--- src/rtl/validador_codigo.sv ---
// validador_codigo: access-code validator for the machine front panel.
// Tracks consecutive wrong submissions, locks the panel out for a fixed
// number of cycles after too many failures, and grants access on the
// correct code. All outputs are decoded from registered state only.
module validador_codigo #(
  parameter logic [6:0] CODIGO_CORRETO = 7'b0010001,
  parameter int         MAX_TENTATIVAS = 3,   // 1..3
  parameter int         T_BLOQUEIO     = 10   // 1..255
) (
  input  logic       CLK,
  input  logic       RST,
  input  logic       power,
  input  logic [6:0] codigo,
  input  logic       confirma,
  output logic       acesso,
  output logic       bloqueado,
  output logic [1:0] tentativas,
  output logic [1:0] estado_val
);

  typedef enum logic [1:0] {
    DESLIGADO = 2'b00,
    ESPERA    = 2'b01,
    ACESSO    = 2'b10,
    BLOQUEIO  = 2'b11
  } estado_t;

  localparam logic [1:0] MAX_T = 2'(MAX_TENTATIVAS);
  localparam logic [7:0] T_BLQ = 8'(T_BLOQUEIO);

  estado_t    est, est_nxt;
  logic [1:0] tent, tent_nxt, tent_inc;
  logic [7:0] tmr, tmr_nxt;
  logic       conf_prev;
  logic       submit;

  // A submit is only the 0->1 transition of the button level.
  assign submit = confirma & ~conf_prev;

  // State, attempt counter, lockout timer and button history registers.
  always_ff @(posedge CLK) begin
    if (RST) begin
      est       <= DESLIGADO;
      tent      <= 2'd0;
      tmr       <= 8'd0;
      conf_prev <= 1'b0;
    end else begin
      est       <= est_nxt;
      tent      <= tent_nxt;
      tmr       <= tmr_nxt;
      conf_prev <= confirma;  // every cycle, every state: held button never resubmits
    end
  end

  // Next-state logic; power loss outranks a simultaneous submit.
  always_comb begin
    est_nxt  = est;
    tent_nxt = tent;
    tmr_nxt  = tmr;
    tent_inc = (tent == 2'b11) ? tent : tent + 2'd1;  // saturating increment
    case (est)
      DESLIGADO: begin
        if (power) est_nxt = ESPERA;
      end
      ESPERA: begin
        if (!power) begin
          est_nxt = DESLIGADO;            // attempt count deliberately kept
        end else if (submit) begin
          if (codigo == CODIGO_CORRETO) begin
            est_nxt  = ACESSO;
            tent_nxt = 2'd0;
          end else begin
            tent_nxt = tent_inc;
            if (tent_inc >= MAX_T) begin
              est_nxt = BLOQUEIO;
              tmr_nxt = T_BLQ;
            end
          end
        end
      end
      ACESSO: begin
        if (!power) est_nxt = DESLIGADO;
      end
      BLOQUEIO: begin
        // Timer runs regardless of power; the state is held for T_BLQ cycles.
        if (tmr <= 8'd1) begin
          tmr_nxt  = 8'd0;
          tent_nxt = 2'd0;
          est_nxt  = power ? ESPERA : DESLIGADO;
        end else begin
          tmr_nxt = tmr - 8'd1;
        end
      end
      default: est_nxt = DESLIGADO;
    endcase
  end

  assign acesso     = (est == ACESSO);
  assign bloqueado  = (est == BLOQUEIO);
  assign tentativas = tent;
  assign estado_val = est;

endmodule

--- config.mk ---
export PLATFORM = asap7
export DESIGN_NAME = validador_codigo
export DESIGN_NICKNAME = d
export VERILOG_FILES = /design/src/rtl/validador_codigo.sv
export SDC_FILE = /design/constraint.sdc
export NUM_CORES = 1
export LEC_CHECK = 0
export BUFFER_PORTS_ARGS = -buffer_cell BUFx4_ASAP7_75t_R
export CAP_MARGIN = 5
export CORE_UTILIZATION = 59
export CORNER = TC
export DETAILED_ROUTE_END_ITERATION = 10
export GPL_ROUTABILITY_DRIVEN = 0
export GPL_TIMING_DRIVEN = 1
export PLACE_DENSITY = 0.85
export SYNTH_ARGS = -nofsm -noshare
export SYNTH_HDL_FRONTEND = slang
export SYNTH_SLANG_ARGS = --single-unit
export TNS_END_PERCENT = 1
--- constraint.sdc ---
# times in ps, capacitances in fF
create_clock -name CLK -period 450 [get_ports CLK]
set_clock_uncertainty 15 [all_clocks]
set_input_delay 45 -clock CLK [delete_from_list [all_inputs] [get_ports CLK]]
set_output_delay 45 -clock CLK [all_outputs]
set_load 2 [all_outputs]
==> impl_results.md, run 1 <==
* Status: finished, final reports clean
* P per Cell Area at 6980 mW/mm^2
* Diode count at 0
* Drt total wl at 214 um
* DR DRC count at 0
* Vias in the first global route at 884
* Total gr overflow at 0
* Top delay family on crit path: flip-flops
* Yosys top cell area share at 30.95%
* Worst path buffer plus inverter count at 2
* Max cap viols at 0
* Core outline area at 19.36 sq um
* Synth area leaders: DFFHQNx1 (31%), OA21x2 (7.5%), AO21x1 (5.0%), AOI21x1 (4.8%), OA211x2 (4.8%)
* First-pass GRT wire length at roughly 370 um
* Distinct cells, synth at 30
* Root buffer cell: BUFx2
* Dpl cell area at 14.23 sq um
* Ys Warns at 1
* Worst-Margin Slew at 89.73 ps
* Sink Count at 13
* Routed len/inst at 1.476 um
* Top sig layer: M5
* Worst Setup End Kind: primary output
* CTS tree: built
* Die Y at around 6.6 um
* Worst path slowest cell: DFFHQNx1
* Required time worst endpoint at 390 ps
* Setup Crit Path Kind: reg -> out
* FF-to-FF Start: estado_val[0]
* Ratio of final minimum period to clock period at 62.51%
* Hold Slack at about 16 ps
* Final hold violation count at 0
* DIE AREA at between 40 and 50 sq um
* Prevailing post-synth register cell: DFFHQNx1
* RSZ-0062 raised after global routing: no
* VDD IR max at 0.002772 V
* Initial DRT Pass Iterations at 2
* Filler cells at 110
* Top cells by count, synth: DFFHQNx1 (13), INVx1 (9), OA21x2 (9)
* Layout net count at 125
* WL M4 at 20 um
* Fmax at between 3 and 4 GHz
* H-tree Lvls at 1
* DPL Wire Length at between 150 and 200 um
* IO Count at 17
* Post-Synthesis Cells at 98
* Post-synthesis area per instance at 0.1250 sq um
* Pleak at about 14 nW
* Setup_tns at 0 ps
* Initial DRC Count at 41
* Asr flop ratio synth at 0%
* HP Class: in -> reg
* Cell area after layout at approximately 15 sq um
* Tmin final at 281.3 ps
* Initial Utilization at 63.25%
* FP Rows at 16
* Critical path fanouts, max at 9
* Seq cells post-synth at 13
* Later-pin clock latency in the skew report at 42 ps
* Mapped Area at 12.25 sq um
* Slew HR at a little under three quarters
* Crit-path cells: OR2x2 > INVx1 > BUFx4
* Clock edge transition at the registers on the reported setup and hold paths at around 24 ps
* DR WL M3 at 105 um
* Wl on M2 at 78 um
* Port buffer count at 16
* Layout cell share with drive strength beyond 1 at 45.13%
* Sequential area share after synthesis at 30.95%
* Final ANT Viol Nets at 0
* Clock Tree Buf Depth at 2
* Die Width at 6.556 um
* Final setup margin at 168.7 ps
* Setup bufs post-CTS at 0
* Largest net degree at the start of global routing at 14
* Max stage delay on crit path at just under 80 ps
* Max Transition Viols Final at 0
* Layout area overhead at 18.57%
* Total power at 0.0001014 W
* Mapped Nets at 109
* Cts hold-fix bufs at 0
* Crit start category: flip-flop
* Num CTS Buffers at 3
* PostCTS Resize Cnt at 0
* CP Data Arrival Time at 221 ps
* Post-synth top area cell: DFFHQNx1
* DP Worst Slack at 176.0 ps
* CP startpoint: estado_val[0]
* Vias per cell at 6.393
* Vias at ~930
* Final setup violation count at 0
* Gr usage total at 6.793%
* Cell with the most instances after synthesis: DFFHQNx1
* Hold_sp: RST
==> cells by family (layout without fill, tap and decap cells) <==
group	count (synthesis)	count (layout)	synth area share (%)
AOI/OAI and AO/OA	34	34	31.19
buffers and inverters	16	31	8.929
DFF	13	13	30.95
and+or+nand+nor	35	35	28.93
==> cell type report <==
class                           instances  area [sq um]  share of cell area [%]
Clock buffer                            4        0.2916                   2.008
Inverter                               11        0.5103                   3.514
Multi-Input combinational cell         69         7.363                   50.70
Sequential cell                        13         3.791                   26.10
Tap cell                               32        0.9331                   6.426
Timing Repair Buffer                   16         1.633                   11.24
==> per-layer routing <==
layer,global-route usage (%),vias up
M5,2.333,0
M7,0,-
M6,0,0
M1,-,377
M4,2.970,17
M2,14.50,472
M3,13.35,61
==> worst paths after layout <==
path	endpoint	slack [ps]	depth (start not counted)
worst max-delay path	bloqueado	169	3
worst max register to register	tentativas[1]	175	5
worst min-delay path	tmr[0]	16	3
worst min register to register	tmr[7]	49	2
==> state kept, by name, indices dropped and copies added, names as in the netlist <==
register	cells
tentativas	2
tmr	8
estado_val	2
conf_prev	1
==> stage by stage <==
step | util, % | cells
floorplan | - | 98
global placement | 73.49 | 141
detailed placement | 73.49 | 141
CTS | 75.00 | 145
global route | 75.00 | 145
finish | 75.00 | 145
==> where the power goes <==
part	switching (W)	total, W	leakage (nW)	internal (W)
sequential	0.00000507	0.0000440	2.87	0.0000389
combinational	0.0000179	0.0000372	11.1	0.0000193
clock	0.0000112	0.0000202	0.273	0.00000902
==> tightest hold or removal path, stage by stage <==
cell and delay (ps):
BUFx4 21, AO21x1 15, AOI21x1 8
==> cells in the final DEF (no fill, tap or decap), drive strengths merged <==
master | netlist | layout
OA21 | 9 | 9
NAND2 | 4 | 4
OAI22 | 1 | 1
OR2 | 3 | 3
OR5 | 1 | 1
BUF | 5 | 20
OR3 | 3 | 3
NOR3 | 1 | 1
AO21 | 9 | 9
OA211 | 5 | 5
OAI21 | 2 | 2
NOR2 | 4 | 4
AOI22 | 1 | 1
AND3 | 7 | 7
NAND3 | 1 | 1
INV | 11 | 11
OA31 | 1 | 1
AND2 | 5 | 5
AND4 | 4 | 4
AND5 | 1 | 1
AOI21 | 5 | 5
DFFHQN | 13 | 13
AOI211 | 1 | 1
OR4 | 1 | 1
Note: power is estimated with default switching activity, not from simulation.
==> run 2: changes to the inputs <==
Settings changed: ABC_AREA set to 1, CORE_UTILIZATION 59 to 55, PLACE_DENSITY 0.85 to 0.79.
Clock period 450 ps to 265 ps, I/O delays scaled along.
==> impl_results.md, run 2 <==
* Diode count at 0
* DIE AREA at 47.65 sq um
* Sequential area share after synthesis at 28.67%
* Asr flop ratio synth at 0%
* H-tree Lvls at 1
* Total power at roughly 0.00017 W
* Vias in the first global route at 988
* Inst Count DP at 168
* CP Data Arrival Time at 269 ps
* Later-pin clock latency in the skew report at 42 ps
* Fmax at 3.928 GHz
* Sink Count at 13
* Root buffer cell: BUFx2
* Core outline area at 22.31 sq um
* Drt total wl at roughly 210 um
* Layout cell share with drive strength beyond 1 at 35.71%
* Seq cells post-synth at 13
* Clock Tree Buf Depth at 2
* Top sig layer: M5
* Post-synth top area cell: DFFHQNx1
* Initial DRC Count at 14
* FP Rows at 17
* Initial DRT Pass Iterations at 2
* Worst path slowest cell: DFFHQNx1
* Initial Utilization at approximately 59%
* Gr usage total at 6.055%
* Synth area leaders: DFFHQNx1 (29%), NAND2x1 (13%), AOI21x1 (12%), NOR2x1 (7.9%), OAI21x1 (7.9%)
* Largest net degree at the start of global routing at 14
* Mapped Nets at between 100 and 150
* Dpl cell area at 16.39 sq um
* Clock edge transition at the registers on the reported setup and hold paths at 27 ps
* Die Y at 6.903 um
* Crit-path most repeated cell: NOR2x2
* Final non-filler cell total at 174
* IO Count at 17
* Distinct cells, synth at 20
* Critical path fanouts, max at 7
* Final ANT Viol Nets at 0
* Crit start category: flip-flop
* Vias per cell at 5.414
* Max stage delay on crit path at between 80 and 90 ps
* Setup_tns at 0 ps
* Final hold violation count at 0
* Pleak at 16.45 nW
* Layout net count at 152
* WL M4 at 13 um
* Setup Crit Path Kind: reg -> reg
* Largest register FFs at 8
* Crit-path cells: NOR2x2 > INVx4 > OA21x2 > NOR2x2 > NAND2x2 > NAND2x1 > AOI21x1
* DR DRC count at 0
* DR WL M3 at around 110 um
* HP Class: in -> reg
* Port buffer count at 16
* Wl on M2 at ~76 um
* CTS tree: built
* Vias at roughly 940
* P per Cell Area at around 10,000 mW/mm^2
* R2R Setup Slk at between 10 and 15 ps
* Required time worst endpoint at 280 ps
* Routed len/inst at roughly 1.2 um
* Layout area overhead at 28.34%
* First-pass GRT wire length at approximately 380 um
* Post-synthesis area per instance at 0.1181 sq um
* Yosys top cell area share at 28.67%
* Ratio of final minimum period to clock period at 96.08%
* Num CTS Buffers at 3
* VDD IR max at 0.004916 V
* Post-Synthesis Cells at 112
* Mapped Area at 13.22 sq um
* Top cells by count, synth: NAND2x1 (20), AOI21x1 (14), DFFHQNx1 (13)
* Prevailing post-synth register cell: DFFHQNx1
* Max Transition Viols Final at 0
* Setup bufs post-CTS at 0
* Tmin final at 254.6 ps
* Worst Setup End Kind: flip-flop
* Status: finished, final reports clean
* Cell area after layout at approximately 17 sq um
* Final setup violation count at 0
* Slew HR at 79.62%
* Most frequent cells in the layout: NAND2x1 (20), BUFx4 (16), AOI21x1 (14)
* Core Util, Final at 76.08%
* Worst-Margin Slew at approximately 65 ps
* Most flops, register: tmr
* RSZ-0062 raised after global routing: no
* Total gr overflow at 0
* Ys Warns at 1
* Max cap viols at 0
* Cell with the most instances after synthesis: NAND2x1
* Most common cell after layout, fill and taps aside: NAND2x1
* Die Width at approximately 7 um
* DPL Wire Length at ~170 um
## run 2: critical path: cells and delay by family, from the launching register on
| family | cells | cell delay (ps) |
|---|---|---|
| and+or+nand+nor | 4 | 90 |
| DFF | 1 | 81 |
| AOI/OAI and AO/OA | 2 | 44 |
| buffers and inverters | 1 | 12 |
## run 2: final timing paths
| kind | startpoint | to | depth (start not counted) |
|---|---|---|---|
| worst max-delay path | estado_val[1] | tmr[4] | 7 |
| worst min-delay path | RST | tmr[5] | 3 |
| worst max register to register | estado_val[1] | tmr[4] | 7 |
| worst min register to register | tmr[7] | tmr[7] | 2 |
## run 2: repair_timing
| item | 4_1_cts | 5_1_grt |
|---|---|---|
| hold buffers | 2 | 0 |
| endpoints found under the hold margin | 9 | 0 |
| endpoints found under the setup margin | 0 | 2 |
| gates resized for setup | 0 | 1 |
## run 2: kinds of logic after synthesis
kind of cell | share of synthesized area (%)
DFF | 28.67
AOI/OAI and AO/OA | 27.89
xor gates and xnor gates | 1.213
buffers and inverters | 6.836
and+or+nand+nor | 35.39
## run 2: report_power, final
| group | internal (W) | switching (W) | total (W) | leakage [nW] |
|---|---|---|---|---|
| logic | 0.0000240 | 0.0000342 | 0.0000582 | 13.0 |
| registers | 0.0000629 | 0.00000487 | 0.0000678 | 2.92 |
| clock network | 0.0000274 | 0.0000203 | 0.0000477 | 0.512 |
| total | 0.000114 | 0.0000594 | 0.000174 | 16.5 |
## run 2: per-stage QoR
stage / hold WS (ps) / worst slack (ps)
finish: 11.05 / 10.39
global route: 8.288 / 0.5932
CTS: 9.661 / 9.019
detailed placement: 44.37 / 7.131
global placement: 44.31 / 8.565
floorplan: 18.52 / 8.581
## run 2: final cells by class
class | instances | area [sq um]
clock buffers | 4 | 0.4228
well taps | 34 | 0.9914
multi-input cells | 82 | 8.529
flip-flops and latches | 13 | 3.805
repair buffers | 25 | 2.391
inverters | 16 | 0.8311
fillers | 131 | 5.336
## run 2: metal layers
layer | vias up | global-route usage, %
M1 | 412 | -
M3 | 39 | 12.42
M6 | 0 | 0
M5 | 0 | 2.364
M7 | - | 0
M4 | 16 | 2.230
M2 | 475 | 12.39
==> run 3: changes to the inputs <==
Clock period 265 ps to 254 ps, I/O delays scaled along.
==> impl_results.md, run 3 (synthesized netlist as in run 2, its figures left out) <==
* Status: finished, final reports clean
* Final setup margin at 7.108 ps
* Final ANT Viol Nets at 0
* Fmax at 4.050 GHz
* Clock edge transition at the registers on the reported setup and hold paths at around 28 ps
* Worst hold path cell count at 3
* Inst Count DP at 171
* Sink Count at 13
* Vias per cell at 5.554
* Final non-filler cell total at 177
* Required time worst endpoint at 269 ps
* Vias in the first global route at 997
* First-pass GRT wire length at 394 um
* Drt total wl at between 200 and 250 um
* Top delay family on crit path: simple AND/OR/NAND/NOR gates
* Slew HR at 85.11%
* VDD IR max at around 0.004 V
* Num CTS Buffers at 3
* Gr usage total at between 6 and 7%
* FP Rows at 17
* Die Width at a little under 7 um
* Core Util, Final at 77.58%
* Port buffer count at 16
* CTS tree: built
* Seq. cell area at 3.820 sq um
* Critical path fanouts, max at 7
* Tmin final at between 200 and 250 ps
* Cell area after layout at around 17 sq um
* Crit start category: flip-flop
* Largest register FFs at 8
* HP Class: in -> reg
* Most flops, register: tmr
* Clock Tree Buf Depth at 2
* DIE AREA at 47.65 sq um
* Worst path slowest cell: DFFHQNx2
* Initial Utilization at between 50% and 60%
* Total gr overflow at 0
* Routed len/inst at 1.260 um
* CP startpoint: estado_val[1]
* Dpl cell area at 16.66 sq um
* Pleak at 17.16 nW
* Hold_sp: RST
* Most frequent cells in the layout: NAND2x1 (19), BUFx4 (16), AOI21x1 (14), INVx1 (12), NOR2x1 (12)
* R2R cell count at 7
* Worst-Margin Slew at 47.64 ps
* Diode count at 0
* Max Transition Viols Final at 0
* Largest net degree at the start of global routing at 14
* Critical Path Stages at 7
* Crit-path cells: NOR2x2 > INVx4 > OA21x2 > NOR2x2 > NAND2x2 > NAND2x1 > AOI21x1
* H-tree Lvls at 1
* Vias at 983
* DP Worst Slack at -1.640 ps
* Layout cell share with drive strength beyond 1 at 38.46%
* CP Data Arrival Time at approximately 260 ps
* P per Cell Area at 10,690 mW/mm^2
* Hold Slack at roughly 9.2 ps
* RSZ-0062 raised after global routing: no
* DR DRC count at 0
* Crit-path most repeated cell: NOR2x2
* IO Count at 17
* Ratio of final minimum period to clock period at 97.20%
* Final hold violation count at 0
* Multi-input logic area at 8.588 sq um
* Layout area overhead at 30.87%
* Max cap viols at 0
* Max stage delay on crit path at 78 ps
* Filler cells at 121
* Worst path buffer plus inverter count at 1
* Final setup violation count at 0
* Later-pin clock latency in the skew report at 43 ps
* Die Y at roughly 6.9 um
* Setup Crit Path Kind: reg -> reg
* Core outline area at 22.31 sq um
* Initial DRT Pass Iterations at 2
* Most common cell after layout, fill and taps aside: NAND2x1
* DPL Wire Length at about 190 um
* Worst Setup End Kind: flip-flop
* FF-to-FF Start: estado_val[1]
* Initial DRC Count at 7
* Layout net count at 155
* Root buffer cell: BUFx2
==> run 3: worst paths after layout <==
kind                                      end  slack, ps
worst max-delay path                   tmr[2]          7
worst min-delay path            tentativas[0]          9
worst max register to register         tmr[2]          7
worst min register to register  tentativas[0]         56
==> run 3: tightest hold or removal path: stages <==
cell and delay, ps:
BUFx2 13, BUFx4 33, AOI21x1 11
==> run 3: report_power, final <==
part | internal [W] | switching (W)
Clock | 0.0000286 | 0.0000219
Sequential | 0.0000657 | 0.00000503
Combinational | 0.0000265 | 0.0000372
==> run 3: area by class of cell <==
type                    count  area share (%)
well taps                  34           5.729
repair buffers             28           15.33
multi-input cells          82           49.62
clock buffers               4           2.443
flip-flops and latches     13           22.07
inverters                  16           4.802
==> run 3: stage by stage <==
step                      TNS, ps  total power [W]
after CTS                       0        0.0001847
final                           0        0.0001850
after floorplan                 0        0.0001192
after global routing            0        0.0001903
after detailed placement   -2.879        0.0001358
after global placement          0        0.0001349
==> run 3: layer usage <==
layer,share of wire [%],wire length (um),global-route usage (%),vias up
M3,48,107,12.22,44
M7,0,0,0,-
M4,6.7,15,2.230,15
M5,6.3,14,3.065,0
M1,-,-,-,418
M2,38,85,13.19,506
M6,0,0,0,0
==> run 3: timing repair <==
action                                  in CTS  in global routing
hold buffers                                 2                  0
resized for setup                            1                  1
setup buffers                                0                  0
pin swaps                                    0                  2
endpoints found under the hold margin        9                  0
endpoints found under the setup margin       1                  1
